### src/rtl/booth_pkg.sv
// Shared constants, state and Booth-operation encodings for the radix-2 Booth multiplier.
package booth_pkg;

  localparam int W    = 8;
  localparam int ITER = 8;
  localparam logic [3:0] LAST_CNT = 4'(ITER - 1);

  typedef enum logic [1:0] {
    IDLE = 2'b00,
    RUN  = 2'b01,
    DONE = 2'b10
  } state_t;

  typedef enum logic [1:0] {
    OP_NOP = 2'b00,
    OP_ADD = 2'b01,
    OP_SUB = 2'b10
  } booth_op_t;

  // Radix-2 Booth recoding of the current multiplier bit pair {Q[0], Q_1}.
  function automatic booth_op_t booth_decode(input logic q0, input logic q_1);
    booth_op_t op;
    case ({q0, q_1})
      2'b01:   op = OP_ADD;
      2'b10:   op = OP_SUB;
      default: op = OP_NOP;
    endcase
    return op;
  endfunction

endpackage

### src/rtl/rca8.sv
// 8-bit ripple-carry adder with carry-out and signed-overflow flag.
module rca8 (
  input  logic [7:0] x,
  input  logic [7:0] y,
  input  logic       c_in,
  output logic [7:0] z,
  output logic       c_out,
  output logic       ovr
);

  logic [8:0] c;

  always_comb begin
    c[0] = c_in;
    for (int i = 0; i < 8; i++) begin
      z[i]     = x[i] ^ y[i] ^ c[i];
      c[i + 1] = (x[i] & y[i]) | (x[i] & c[i]) | (y[i] & c[i]);
    end
  end

  assign c_out = c[8];
  // Signed overflow: carry into the MSB differs from carry out of it.
  assign ovr   = c[7] ^ c[8];

endmodule

### src/rtl/booth_mul8.sv
// Sequential signed 8x8 radix-2 Booth multiplier: one add/sub + arithmetic shift per clock,
// eight iterations per product, start/done handshake.
module booth_mul8
  import booth_pkg::*;
(
  input  logic           clk,
  input  logic           rst_b,
  input  logic           start,
  input  logic [W-1:0]   x,
  input  logic [W-1:0]   y,
  output logic           busy,
  output logic           done,
  output logic [2*W-1:0] z
);

  state_t         state_q, state_d;
  logic [W-1:0]   a_q, a_d;
  logic [W-1:0]   q_q, q_d;
  logic [W-1:0]   m_q, m_d;
  logic           q1_q, q1_d;
  logic [3:0]     cnt_q, cnt_d;
  logic [2*W-1:0] z_q, z_d;

  booth_op_t      op;
  logic [W-1:0]   add_y;
  logic           add_cin;
  logic [W-1:0]   sum;
  logic           ovr;
  logic           c_out_unused;
  logic           load;

  rca8 u_rca8 (
    .x     (a_q),
    .y     (add_y),
    .c_in  (add_cin),
    .z     (sum),
    .c_out (c_out_unused),
    .ovr   (ovr)
  );

  always_ff @(posedge clk or negedge rst_b) begin
    if (!rst_b) begin
      state_q <= IDLE;
      a_q     <= '0;
      q_q     <= '0;
      m_q     <= '0;
      q1_q    <= 1'b0;
      cnt_q   <= '0;
      z_q     <= '0;
    end else begin
      state_q <= state_d;
      a_q     <= a_d;
      q_q     <= q_d;
      m_q     <= m_d;
      q1_q    <= q1_d;
      cnt_q   <= cnt_d;
      z_q     <= z_d;
    end
  end

  // DONE also accepts a new request so back-to-back products issue every 9 cycles.
  always_comb begin
    state_d = state_q;
    case (state_q)
      IDLE:    if (start) state_d = RUN;
      RUN:     if (cnt_q == LAST_CNT) state_d = DONE;
      DONE:    state_d = start ? RUN : IDLE;
      default: state_d = IDLE;
    endcase
  end

  always_comb begin
    op      = booth_decode(q_q[0], q1_q);
    add_y   = '0;
    add_cin = 1'b0;
    case (op)
      OP_ADD: add_y = m_q;
      OP_SUB: begin
        add_y   = ~m_q;
        add_cin = 1'b1;
      end
      default: ;
    endcase

    load  = (state_q != RUN) && (state_q != 2'b11) && start;
    a_d   = a_q;
    q_d   = q_q;
    m_d   = m_q;
    q1_d  = q1_q;
    cnt_d = cnt_q;
    z_d   = z_q;
    if (load) begin
      a_d   = '0;
      q_d   = y;
      q1_d  = 1'b0;
      m_d   = x;
      cnt_d = '0;
    end else if (state_q == RUN) begin
      // Shift in the true 9-bit sign so that M = -128 still yields the right result.
      a_d   = {sum[W-1] ^ ovr, sum[W-1:1]};
      q_d   = {sum[0], q_q[W-1:1]};
      q1_d  = q_q[0];
      cnt_d = cnt_q + 4'd1;
      if (cnt_q == LAST_CNT) z_d = {a_d, q_d};
    end
  end

  always_comb begin
    busy = (state_q != IDLE);
    done = (state_q == DONE);
    z    = z_q;
  end

endmodule
### config.mk
export PLATFORM = ihp-sg13g2
export DESIGN_NAME = booth_mul8
export DESIGN_NICKNAME = d
export VERILOG_FILES = /design/src/rtl/booth_pkg.sv /design/src/rtl/rca8.sv /design/src/rtl/booth_mul8.sv
export SDC_FILE = /design/constraint.sdc
export NUM_CORES = 1
export LEC_CHECK = 0
export BUFFER_PORTS_ARGS = -buffer_cell sg13g2_buf_2
export CORE_MARGIN = 35
export CORE_UTILIZATION = 47
export DETAILED_ROUTE_END_ITERATION = 8
export GPL_ROUTABILITY_DRIVEN = 0
export GPL_TIMING_DRIVEN = 0
export PLACE_DENSITY = 0.67
export REMOVE_ABC_BUFFERS = 1
export SKIP_LAST_GASP = 1
export SYNTH_ARGS = -nofsm -noshare
export SYNTH_HDL_FRONTEND = slang
export SYNTH_SLANG_ARGS = --single-unit
export TNS_END_PERCENT = 50
### constraint.sdc
create_clock -name clk -period 1.6 [get_ports clk]
set_input_delay 0.08 -clock clk [delete_from_list [all_inputs] [get_ports clk]]
set_output_delay 0.08 -clock clk [all_outputs]
set_load 0.1 [all_outputs]
==> results of run 1 <==
[repair_timing]
item | CTS | global route
pin swaps | 0 | 1
hold buffers | 2 | 0
gates resized for setup | 2 | 5
setup buffers | 0 | 0
endpoints found under the setup margin | 13 | 20
endpoints found under the hold margin | 2 | 0
[cell families after synthesis]
family	count (synthesis)	synth area share [%]
AND/OR/NAND/NOR	104	20.12
multiplexers	11	4.306
AO/OA/AOI/OAI	73	15.57
flip-flops	47	49.67
buffers and inverters	23	5.324
XOR/XNOR	16	5.010
[layout make-up]
cell class	count	area, sq um	area share, %
clock buffer	9	130.6	2.544
inverter	11	61.69	1.201
clock inverter	1	5.443	0.1060
sequential	47	2304	44.88
timing repair buffer	62	538.9	10.49
multi-input combinational	204	2094	40.78
[state kept, by name, summed over array words and instances (netlist names)]
| signal | count |
|---|---|
| z | 16 |
| a_q | 8 |
| cnt_q | 4 |
| state_q | 2 |
| q1_q | 1 |
| m_q | 8 |
| q_q | 8 |
[critical path: stages (launching register included)]
cell,delay [ps]
sg13g2_dfrbpq_1,230
sg13g2_nor2b_1,150
sg13g2_buf_1,190
sg13g2_nand2_2,120
sg13g2_buf_1,200
sg13g2_inv_2,110
sg13g2_buf_2,180
sg13g2_nand4_1,110
sg13g2_nand3_1,70
[worst paths after layout]
path | from | to | slack (ps) | cells after the start
max | state_q[0]$_DFFE_PN0P_ | z[11]$_DFFE_PN0P_ | 120 | 8
min | x[3] | m_q[3]$_DFFE_PN0P_ | 20 | 3
max reg2reg | state_q[0]$_DFFE_PN0P_ | z[11]$_DFFE_PN0P_ | 120 | 8
min reg2reg | z[14]$_DFFE_PN0P_ | z[14]$_DFFE_PN0P_ | 280 | 2
max in group asynchronous | rst_b | q_q[2]$_DFFE_PN0P_ | 810 | 4
min in group asynchronous | rst_b | z[14]$_DFFE_PN0P_ | 140 | 2
[layer usage]
layer   GRT usage (%)  part of all wire (%)
Metal2          10.52                    50
Metal3          7.465                    48
Metal4              0                   1.5
Metal5              0                     0
[power by group]
group | total (uW) | internal, uW | switching, uW
sequential | 2710 | 2380 | 331
clock | 458 | 209 | 249
combinational | 2630 | 915 | 1710
[cell usage in the layout, fill, tap and decap left out, types with 9 or more instances in the layout]
cell type / n
sg13g2_nand2_1: 41
sg13g2_xnor2_1: 12
sg13g2_buf_4: 9
sg13g2_dfrbpq_1: 46
sg13g2_buf_1: 21
sg13g2_nor2_1: 15
sg13g2_o21ai_1: 38
sg13g2_buf_2: 39
sg13g2_inv_1: 11
sg13g2_a22oi_1: 15
sg13g2_mux2_1: 11
sg13g2_a21oi_1: 13
[metrics by stage]
stage	instances	setup WS, ps	hold slack, ps	power, uW	util [%]
4_1_cts	334	-13.60	2.857	5811	54.82
6_report	334	121.3	15.08	5796	54.95
3_3_place_gp	298	-602.2	240.6	5209	51.11
2_1_floorplan	262	99.45	175.6	4678	-
3_5_place_dp	322	-61.44	244.1	5335	52.97
5_1_grt	334	-17.58	0.2612	6133	54.95
[cells in the mapped netlist (all sizes together)]
| library cell | count |
|---|---|
| inv | 11 |
| xnor2 | 12 |
| nand2b | 8 |
| nand2 | 42 |
| nand3b | 2 |
| buf | 12 |
| a221oi | 3 |
| dfrbpq | 47 |
| nand3 | 6 |
| a22oi | 15 |
| nand4 | 3 |
| and2 | 3 |
| xor2 | 4 |
| a21oi | 14 |
| nor4 | 6 |
| nor2 | 17 |
| nor3 | 2 |
| mux2 | 11 |
| or2 | 4 |
| o21ai | 38 |
| or3 | 1 |
| nor2b | 9 |
| a21o | 3 |
| and3 | 1 |
==> results.py, run 1 <==
metrics = {
    "outcome": {
        "outcome": "finished clean",
    },
    "logic_synthesis": {
        "synth_top_area_cell": "sg13g2_dfrbpq_1",
        "syn_area_sq_mm": 0.004636,
        "yosys_register_bits": 47,
        "netlist.area_leader.share_pct": 49.67,
        "yosys_warnings": 1,
        "syn_inst": 274,
        "yosys.cell_types.count": 33,
        "synth_seq_area_share_pct": 49.67,
        "synthesis.area_per_instance_sq_um": 16.92,
        "post_synth_main_area_contributors": "sg13g2_dfrbpq_1, sg13g2_o21ai_1, sg13g2_nand2_1, sg13g2_mux2_1, sg13g2_xnor2_1",
    },
    "timing": {
        "final-max-slew-violation-count": 0,
        "min_period_over_period_pct": 92.42,
        "slew-limit-headroom_pct": 89.09,
        "fmax_ghz": 0.6763,
        "final.setup_skew_ps": 7.519,
        "drv_fanout": 0,
        "rsz0062_at_grt": "true",
        "timing.setup.tns_ps": 0,
        "worst-slew-pin-transition_ps": 273.5,
        "timing.final.hold_violations": 0,
        "finalCriticalPeriod_ps": 1479,
        "setup_viol": 0,
    },
    "final_layout": {
        "insertedDiodeCount": 0,
        "layout.nets": 354,
        "final_layout_size_suffix_gt1_share_pct": 19.46,
        "area.growth.synth_to_final_pct": 10.76,
        "fillers": 542,
        "layout.cell_area.non_filler_sq_mm": 0.005135,
    },
    "route": {
        "total_metal3_wirelength_after_detailed_routing_microns": 4443,
        "detail_route.wirelength_microns": 9243,
        "route.detailed.vias_per_inst": 6.311,
        "dr.first_iter.drc_count": 141,
        "detail-route-antenna-nets": 0,
        "drt_first_pass_iters": 4,
        "routed-wl-metal4_microns": 140,
        "metal2_length_microns": 4659,
        "num_vias": 2108,
        "wire_per_inst_microns": 27.67,
        "remaining_drc_errors": 0,
    },
    "clocking": {
        "clock_path_buffers": 2,
        "tritoncts_num_sinks": 47,
        "skew_pair_late_insertion_delay_ps": 230,
        "htreeDepth": 3,
        "clkSlewWorstSetupHoldPaths_ps": 50,
        "tritoncts.num_buffers": 9,
        "cts_root_buf": "sg13g2_buf_4",
        "tritoncts": "built",
    },
    "global_routing": {
        "antenna_violations_before_repair": 0,
        "grt.overflow.total": 0,
        "first_global_vias": 2204,
        "grt_max_degree": 9,
        "first_pass_grt_wire_length_microns": 14410,
        "grt_util_all_layers_pct": 4.421,
    },
    "placement": {
        "dp.final_hpwl_microns": 7084,
        "buffer_ports.inserted": 36,
        "dpl-instance-area_sq_mm": 0.004950,
    },
    "setup_path": {
        "required_ps": 1710,
        "cp.arrival_ps": 1590,
        "cp_max_fo": 8,
        "critical_path_class": "flop to flop",
        "cp-end-kind": "flop",
        "crit_path_start_kind": "flop",
    },
    "pwr": {
        "vdd_ir_drop_max_mv": 10.45,
        "leakagePower_uw": 0.2866,
        "cellPowerDensity_mw_per_mm2": 1129,
    },
    "floorplanning": {
        "fp.dieH_microns": 169.3,
        "core.rowCount": 25,
        "placeableCoreArea_sq_mm": 0.009344,
        "io-pin-count": 37,
        "tapcell.inserted": 0,
        "floorplan.die_area_sq_mm": 0.02867,
        "floorplan.die.width_microns": 169.3,
        "initial_core_util_pct": 49.61,
    },
    "hold_path": {
        "hold_path.class": "input port to flop",
    },
    "flow_run": {
        "cap_viol_max_count": 0,
    },
}
Note: power is estimated with default switching activity, not from simulation.
==> inputs of run 2 (changes only) <==
--- a/config.mk
+++ b/config.mk
@@ -6,12 +6,14 @@
 export NUM_CORES = 1
 export LEC_CHECK = 0
 export BUFFER_PORTS_ARGS = -buffer_cell sg13g2_buf_2
+export CELL_PAD_IN_SITES_DETAIL_PLACEMENT = 1
+export CELL_PAD_IN_SITES_GLOBAL_PLACEMENT = 1
 export CORE_MARGIN = 35
-export CORE_UTILIZATION = 47
+export CORE_UTILIZATION = 46
 export DETAILED_ROUTE_END_ITERATION = 8
 export GPL_ROUTABILITY_DRIVEN = 0
 export GPL_TIMING_DRIVEN = 0
-export PLACE_DENSITY = 0.67
+export PLACE_DENSITY = 0.8
 export REMOVE_ABC_BUFFERS = 1
 export SKIP_LAST_GASP = 1
 export SYNTH_ARGS = -nofsm -noshare
==> run 2 against run 1 <==
Fmax fell by 0.26%; setup slack got worse by 3.8 ps; via count fell by 0.57%; cell area rose by 0.14%; final cell count rose by 0.30%; die area rose by 1.3%; flip-flop and latch count did not move; clock-buffer cell count did not move; largest power group unchanged.
==> results.py, run 2 (same netlist as run 1, synthesis figures left out) <==
metrics = {
    "setup_path": {
        "crit_chain": "nor2b_2 -> buf_2 -> mux2_1 -> nand3b_1 -> nor4_1 -> nor4_1 -> xnor2_1 -> o21ai_1",
        "worstPathBufferInverterCount": 1,
        "reg2reg_depth": 8,
        "cpMostUsedCell": "sg13g2_nor4_1",
        "required_ps": 1710,
        "cp_top_family": "simple AND/OR/NAND/NOR gates",
        "worst_path_max_delay_cell": "sg13g2_dfrbpq_1",
        "cp_max_fo": 8,
        "critical_path_class": "flop to flop",
        "crit_path_start_kind": "flop",
        "cp-end-kind": "flop",
        "critical_path.max_stage_delay_ps": 240,
        "timing.critical_path.depth": 8,
        "cp.arrival_ps": 1590,
    },
    "clocking": {
        "tritoncts.num_buffers": 9,
        "clkSlewWorstSetupHoldPaths_ps": 50,
        "cts_root_buf": "sg13g2_buf_4",
        "tritoncts_num_sinks": 47,
        "htreeDepth": 3,
        "clock_path_buffers": 2,
        "tritoncts": "built",
        "skew_pair_late_insertion_delay_ps": 230,
    },
    "floorplanning": {
        "fp.dieH_microns": 170.4,
        "placeableCoreArea_sq_mm": 0.009480,
        "core.rowCount": 25,
        "initial_core_util_pct": 48.90,
        "floorplan.die_area_sq_mm": 0.02903,
        "floorplan.die.width_microns": 170.4,
        "io-pin-count": 37,
        "tapcell.inserted": 0,
    },
    "timing": {
        "timing.final.hold_violations": 0,
        "setup_viol": 0,
        "finalCriticalPeriod_ps": 1483,
        "final-max-slew-violation-count": 0,
        "worst-slew-pin-transition_ps": 258.5,
        "drv_fanout": 0,
        "rsz0062_at_grt": "false",
        "final.setup_skew_ps": 6.429,
        "min_period_over_period_pct": 92.66,
        "slew-limit-headroom_pct": 89.69,
        "fmax_ghz": 0.6745,
    },
    "global_routing": {
        "grt_max_degree": 9,
        "first_pass_grt_wire_length_microns": 15260,
        "grt_util_all_layers_pct": 4.663,
        "first_global_vias": 2293,
        "antenna_violations_before_repair": 0,
        "grt.overflow.total": 0,
    },
    "route": {
        "dr.first_iter.drc_count": 95,
        "remaining_drc_errors": 0,
        "metal2_length_microns": 5277,
        "total_metal3_wirelength_after_detailed_routing_microns": 4532,
        "routed-wl-metal4_microns": 109,
        "detail_route.wirelength_microns": 9928,
        "wire_per_inst_microns": 29.64,
        "detail-route-antenna-nets": 0,
        "drt_first_pass_iters": 4,
        "num_vias": 2096,
        "route.detailed.vias_per_inst": 6.257,
    },
    "placement": {
        "dpl-instance-area_sq_mm": 0.004950,
        "dp.final_hpwl_microns": 7634,
        "buffer_ports.inserted": 36,
    },
    "final_layout": {
        "layout.cells.most_common": "sg13g2_dfrbpq_1",
        "fillers": 648,
        "area.growth.synth_to_final_pct": 10.92,
        "layout.cell_area.non_filler_sq_mm": 0.005142,
        "largest_register_ffs": 16,
        "layout.nets": 355,
        "multi_input_area_sq_mm": 0.002087,
        "most-common-layout-cells": "sg13g2_dfrbpq_1, sg13g2_nand2_1, sg13g2_buf_2",
        "insertedDiodeCount": 0,
        "final_layout_size_suffix_gt1_share_pct": 18.51,
        "seqCellArea_sq_mm": 0.002302,
    },
    "pwr": {
        "finalPower_uw": 5836,
        "vdd_ir_drop_max_mv": 9.828,
        "cellPowerDensity_mw_per_mm2": 1135,
        "leakagePower_uw": 0.2637,
    },
    "flow_run": {
        "cap_viol_max_count": 0,
    },
    "outcome": {
        "outcome": "finished clean",
    },
    "hold_path": {
        "whs_path_depth": 3,
        "hold_path.class": "input port to flop",
    },
}
run 2: changes by cell type in the layout (fill, tap and decap cells not counted), sizes merged:
cell         delta
dlygate4sd3     +1
run 2: layout make-up:
cell class                 count  share of cell area (%)
timing repair buffer          63                   10.83
inverter                      11                   1.164
clock buffer                   9                   2.541
sequential                    47                   44.78
clock inverter                 1                  0.1059
multi-input combinational    204                   40.58
run 2: tightest hold or removal path, stage by stage:
cell and delay [ps]:
sg13g2_buf_2 60, sg13g2_nand2_1 30, sg13g2_o21ai_1 40
run 2: worst paths after layout:
kind / end / startpoint / slack, ps
worst max-delay path: a_q[5]$_DFFE_PN0P_ / q_q[0]$_DFFE_PN0P_ / 120
worst min-delay path: m_q[1]$_DFFE_PN0P_ / x[1] / 10
worst max register to register: a_q[5]$_DFFE_PN0P_ / q_q[0]$_DFFE_PN0P_ / 120
worst min register to register: z[13]$_DFFE_PN0P_ / z[13]$_DFFE_PN0P_ / 290
max in group asynchronous: z[1]$_DFFE_PN0P_ / rst_b / 820
min in group asynchronous: z[13]$_DFFE_PN0P_ / rst_b / 230
run 2: metal layers:
| layer | vias to the layer above | global-route usage, % | part of all wire [%] |
|---|---|---|---|
| Metal3 | 17 | 7.707 | 46 |
| Metal2 | 970 | 11.31 | 53 |
| Metal1 | 1107 | - | - |
| Metal5 | - | 0 | 0.081 |
| Metal4 | 2 | 0 | 1.1 |
run 2: through the flow:
step / util, % / hold slack, ps / std cells / setup TNS (ps) / setup WS [ps]
finish: 54.24 / 12.38 / 335 / 0 / 117.5
global route: 54.24 / 8.597 / 335 / 0 / 12.64
CTS: 54.20 / 0.5497 / 335 / 0 / 51.61
detailed placement: 52.21 / 244.5 / 322 / -440.4 / -97.58
global placement: 50.37 / 242.7 / 298 / -16560 / -743.4
floorplan: - / 175.6 / 262 / 0 / 99.45
run 2: report_power, final:
group	switching (uW)	internal [uW]
Clock	256	209
Combinational	1750	919
Sequential	327	2380
run 2: what timing repair did:
action,CTS,global route
setup endpoints to repair,6,7
endpoints found under the hold margin,3,0
hold buffers,3,0
resized for setup,2,2
setup buffers,0,0
==> inputs of run 3 (changes only) <==
--- a/config.mk
+++ b/config.mk
@@ -9,11 +9,11 @@
 export CELL_PAD_IN_SITES_DETAIL_PLACEMENT = 1
 export CELL_PAD_IN_SITES_GLOBAL_PLACEMENT = 1
 export CORE_MARGIN = 35
-export CORE_UTILIZATION = 46
+export CORE_UTILIZATION = 47
+export CTS_BUF_LIST = sg13g2_buf_4 sg13g2_buf_8
 export DETAILED_ROUTE_END_ITERATION = 8
-export GPL_ROUTABILITY_DRIVEN = 0
 export GPL_TIMING_DRIVEN = 0
-export PLACE_DENSITY = 0.8
+export PLACE_DENSITY = 0.82
 export REMOVE_ABC_BUFFERS = 1
 export SKIP_LAST_GASP = 1
 export SYNTH_ARGS = -nofsm -noshare
==> constraint.sdc (replaced) <==
create_clock -name clk -period 1.68 [get_ports clk]
set_input_delay 0.084 -clock clk [delete_from_list [all_inputs] [get_ports clk]]
set_output_delay 0.084 -clock clk [all_outputs]
set_load 0.1 [all_outputs]
==> run 3 against run 2 <==
Combinational power fell by 4%; sequential power fell by 4%; via count rose by 2.5%; critical path depth did not move; cell area rose by 0.53%; clock-buffer cell count did not move; flip-flop and latch count did not move.
==> results.py, run 3 (same netlist as run 1, synthesis figures left out) <==
metrics = {
    "route": {
        "route.detailed.vias_per_inst": 6.396,
        "num_vias": 2149,
        "detail_route.wirelength_microns": 10050,
        "remaining_drc_errors": 0,
        "detail-route-antenna-nets": 0,
        "drt_first_pass_iters": 4,
        "wire_per_inst_microns": 29.92,
        "dr.first_iter.drc_count": 68,
    },
    "final_layout": {
        "fillers": 629,
        "utilization_pct": 55.32,
        "most-common-layout-cells": "sg13g2_dfrbpq_1, sg13g2_buf_2, sg13g2_nand2_1",
        "largest_register_ffs": 16,
        "fin_cells": 336,
        "area.growth.synth_to_final_pct": 11.51,
        "final_layout_size_suffix_gt1_share_pct": 19.94,
        "layout.nets": 356,
        "layout.cells.most_common": "sg13g2_dfrbpq_1",
        "insertedDiodeCount": 0,
    },
    "placement": {
        "buffer_ports.inserted": 36,
        "dp.final_hpwl_microns": 7745,
        "post-place-ws_ps": -279.3,
        "weighted_congestion_reported_at_the_end_of_routability_driven_placement": 0.5059,
        "placed_cells": 322,
    },
    "setup_path": {
        "cp_top_family": "simple AND/OR/NAND/NOR gates",
        "worstPathBufferInverterCount": 1,
        "cp_max_fo": 8,
        "crit_chain": "nor2b_2 -> buf_1 -> o21ai_1 -> nand4_1 -> nor4_1 -> or3_1 -> xnor2_1 -> o21ai_1",
        "required_ps": 1790,
        "worst_path_max_delay_cell": "sg13g2_dfrbpq_1",
        "cp.arrival_ps": 1680,
        "cp-end-kind": "flop",
        "crit_path_start_kind": "flop",
        "critical_path_class": "flop to flop",
        "cpMostUsedCell": "sg13g2_o21ai_1",
        "critical_path.max_stage_delay_ps": 250,
    },
    "timing": {
        "drv_fanout": 0,
        "final.setup_skew_ps": 8.496,
        "fmax_ghz": 0.6374,
        "setup_viol": 0,
        "rsz0062_at_grt": "false",
        "finalCriticalPeriod_ps": 1569,
        "worst-slew-pin-transition_ps": 265.4,
        "final-max-slew-violation-count": 0,
        "min_period_over_period_pct": 93.38,
        "timing.final.hold_violations": 0,
        "slew-limit-headroom_pct": 89.42,
        "finalWorstSetupSlack_ps": 111.2,
    },
    "global_routing": {
        "grt_max_degree": 9,
        "grt.metal3_usage_pct": 7.514,
        "antenna_violations_before_repair": 0,
        "global_route.peak_usage_layer": "Metal2",
        "grt.overflow.total": 0,
        "grt_util_all_layers_pct": 4.710,
        "use_metal2_pct": 11.76,
        "groute.layer.metal4.usage_pct": 0,
        "first_global_vias": 2215,
        "first_pass_grt_wire_length_microns": 15210,
    },
    "clocking": {
        "skew_pair_late_insertion_delay_ps": 240,
        "tritoncts_num_sinks": 47,
        "clkSlewWorstSetupHoldPaths_ps": 50,
        "clock_path_buffers": 2,
        "tritoncts": "built",
        "cts_root_buf": "sg13g2_buf_4",
        "tritoncts.num_buffers": 9,
        "htreeDepth": 3,
    },
    "floorplanning": {
        "tapcell.inserted": 0,
        "core.rowCount": 25,
        "fp.dieH_microns": 169.3,
        "io-pin-count": 37,
        "floorplan.die_area_sq_mm": 0.02867,
        "floorplan.die.width_microns": 169.3,
        "initial_core_util_pct": 49.61,
        "placeableCoreArea_sq_mm": 0.009344,
    },
    "pwr": {
        "leakagePower_uw": 0.2570,
        "vdd_ir_drop_max_mv": 23.04,
        "cellPowerDensity_mw_per_mm2": 1082,
        "finalPower_uw": 5592,
    },
    "outcome": {
        "outcome": "finished clean",
    },
    "flow_run": {
        "cap_viol_max_count": 0,
    },
    "hold_path": {
        "hold_path.class": "input port to flop",
    },
}
## run 3: cell count changes in the layout (fill, tap and decap cells not counted), sizes merged
cell         previous run  this run
dlygate4sd3             3         4
## run 3: timing repair
action / CTS / global route
resized for setup: 6 / 3
setup buffers: 0 / 1
endpoints found under the setup margin: 17 / 14
endpoints found under the hold margin: 4 / 0
hold buffers: 4 / 0
## run 3: worst paths after layout
kind,from,endpoint,slack (ps),cells after the start
setup / recovery,q_q[0]$_DFFE_PN0P_,a_q[6]$_DFFE_PN0P_,110,8
hold / removal,x[3],m_q[3]$_DFFE_PN0P_,10,3
setup reg to reg,q_q[0]$_DFFE_PN0P_,a_q[6]$_DFFE_PN0P_,110,8
hold reg to reg,z[10]$_DFFE_PN0P_,z[10]$_DFFE_PN0P_,290,2
max in group asynchronous,rst_b,z[6]$_DFFE_PN0P_,1100,3
min in group asynchronous,rst_b,z[13]$_DFFE_PN0P_,230,2
## run 3: layer usage
metal / part of all wire, % / routed length, microns / up-vias
Metal1: - / - / 1114
Metal2: 55 / 5499 / 1018
Metal3: 45 / 4495 / 17
Metal4: 0.58 / 58 / 0
Metal5: 0 / 0 / -
## run 3: worst register-to-register path, stage by stage (launching register included)
cell and delay (ps):
sg13g2_dfrbpq_1 250, sg13g2_nor2b_2 180, sg13g2_buf_1 210, sg13g2_o21ai_1 170, sg13g2_nand4_1 90, sg13g2_nor4_1 50, sg13g2_or3_1 230, sg13g2_xnor2_1 150
sg13g2_o21ai_1 100
## run 3: area by class of cell
cell class	instances	area [sq um]	area share (%)
Clock buffer	9	130.6	2.527
Clock inverter	1	5.443	0.1053
Sequential cell	47	2302	44.54
Inverter	11	61.69	1.193
Multi-Input combinational cell	204	2090	40.44
Timing Repair Buffer	64	578.8	11.20
## run 3: where the power goes
group / switching (uW) / internal [uW]
logic: 1670 / 883
registers: 317 / 2260
clock network: 256 / 199
## run 3: per-stage QoR
stage,setup TNS [ps],area (sq um),hold WS [ps]
2_1_floorplan,0,4449,179.6
3_3_place_gp,-13880,4776,249.1
3_5_place_dp,-2592,4950,250.2
4_1_cts,0,5164,1.240
5_1_grt,0,5169,1.618
6_report,0,5169,10.74
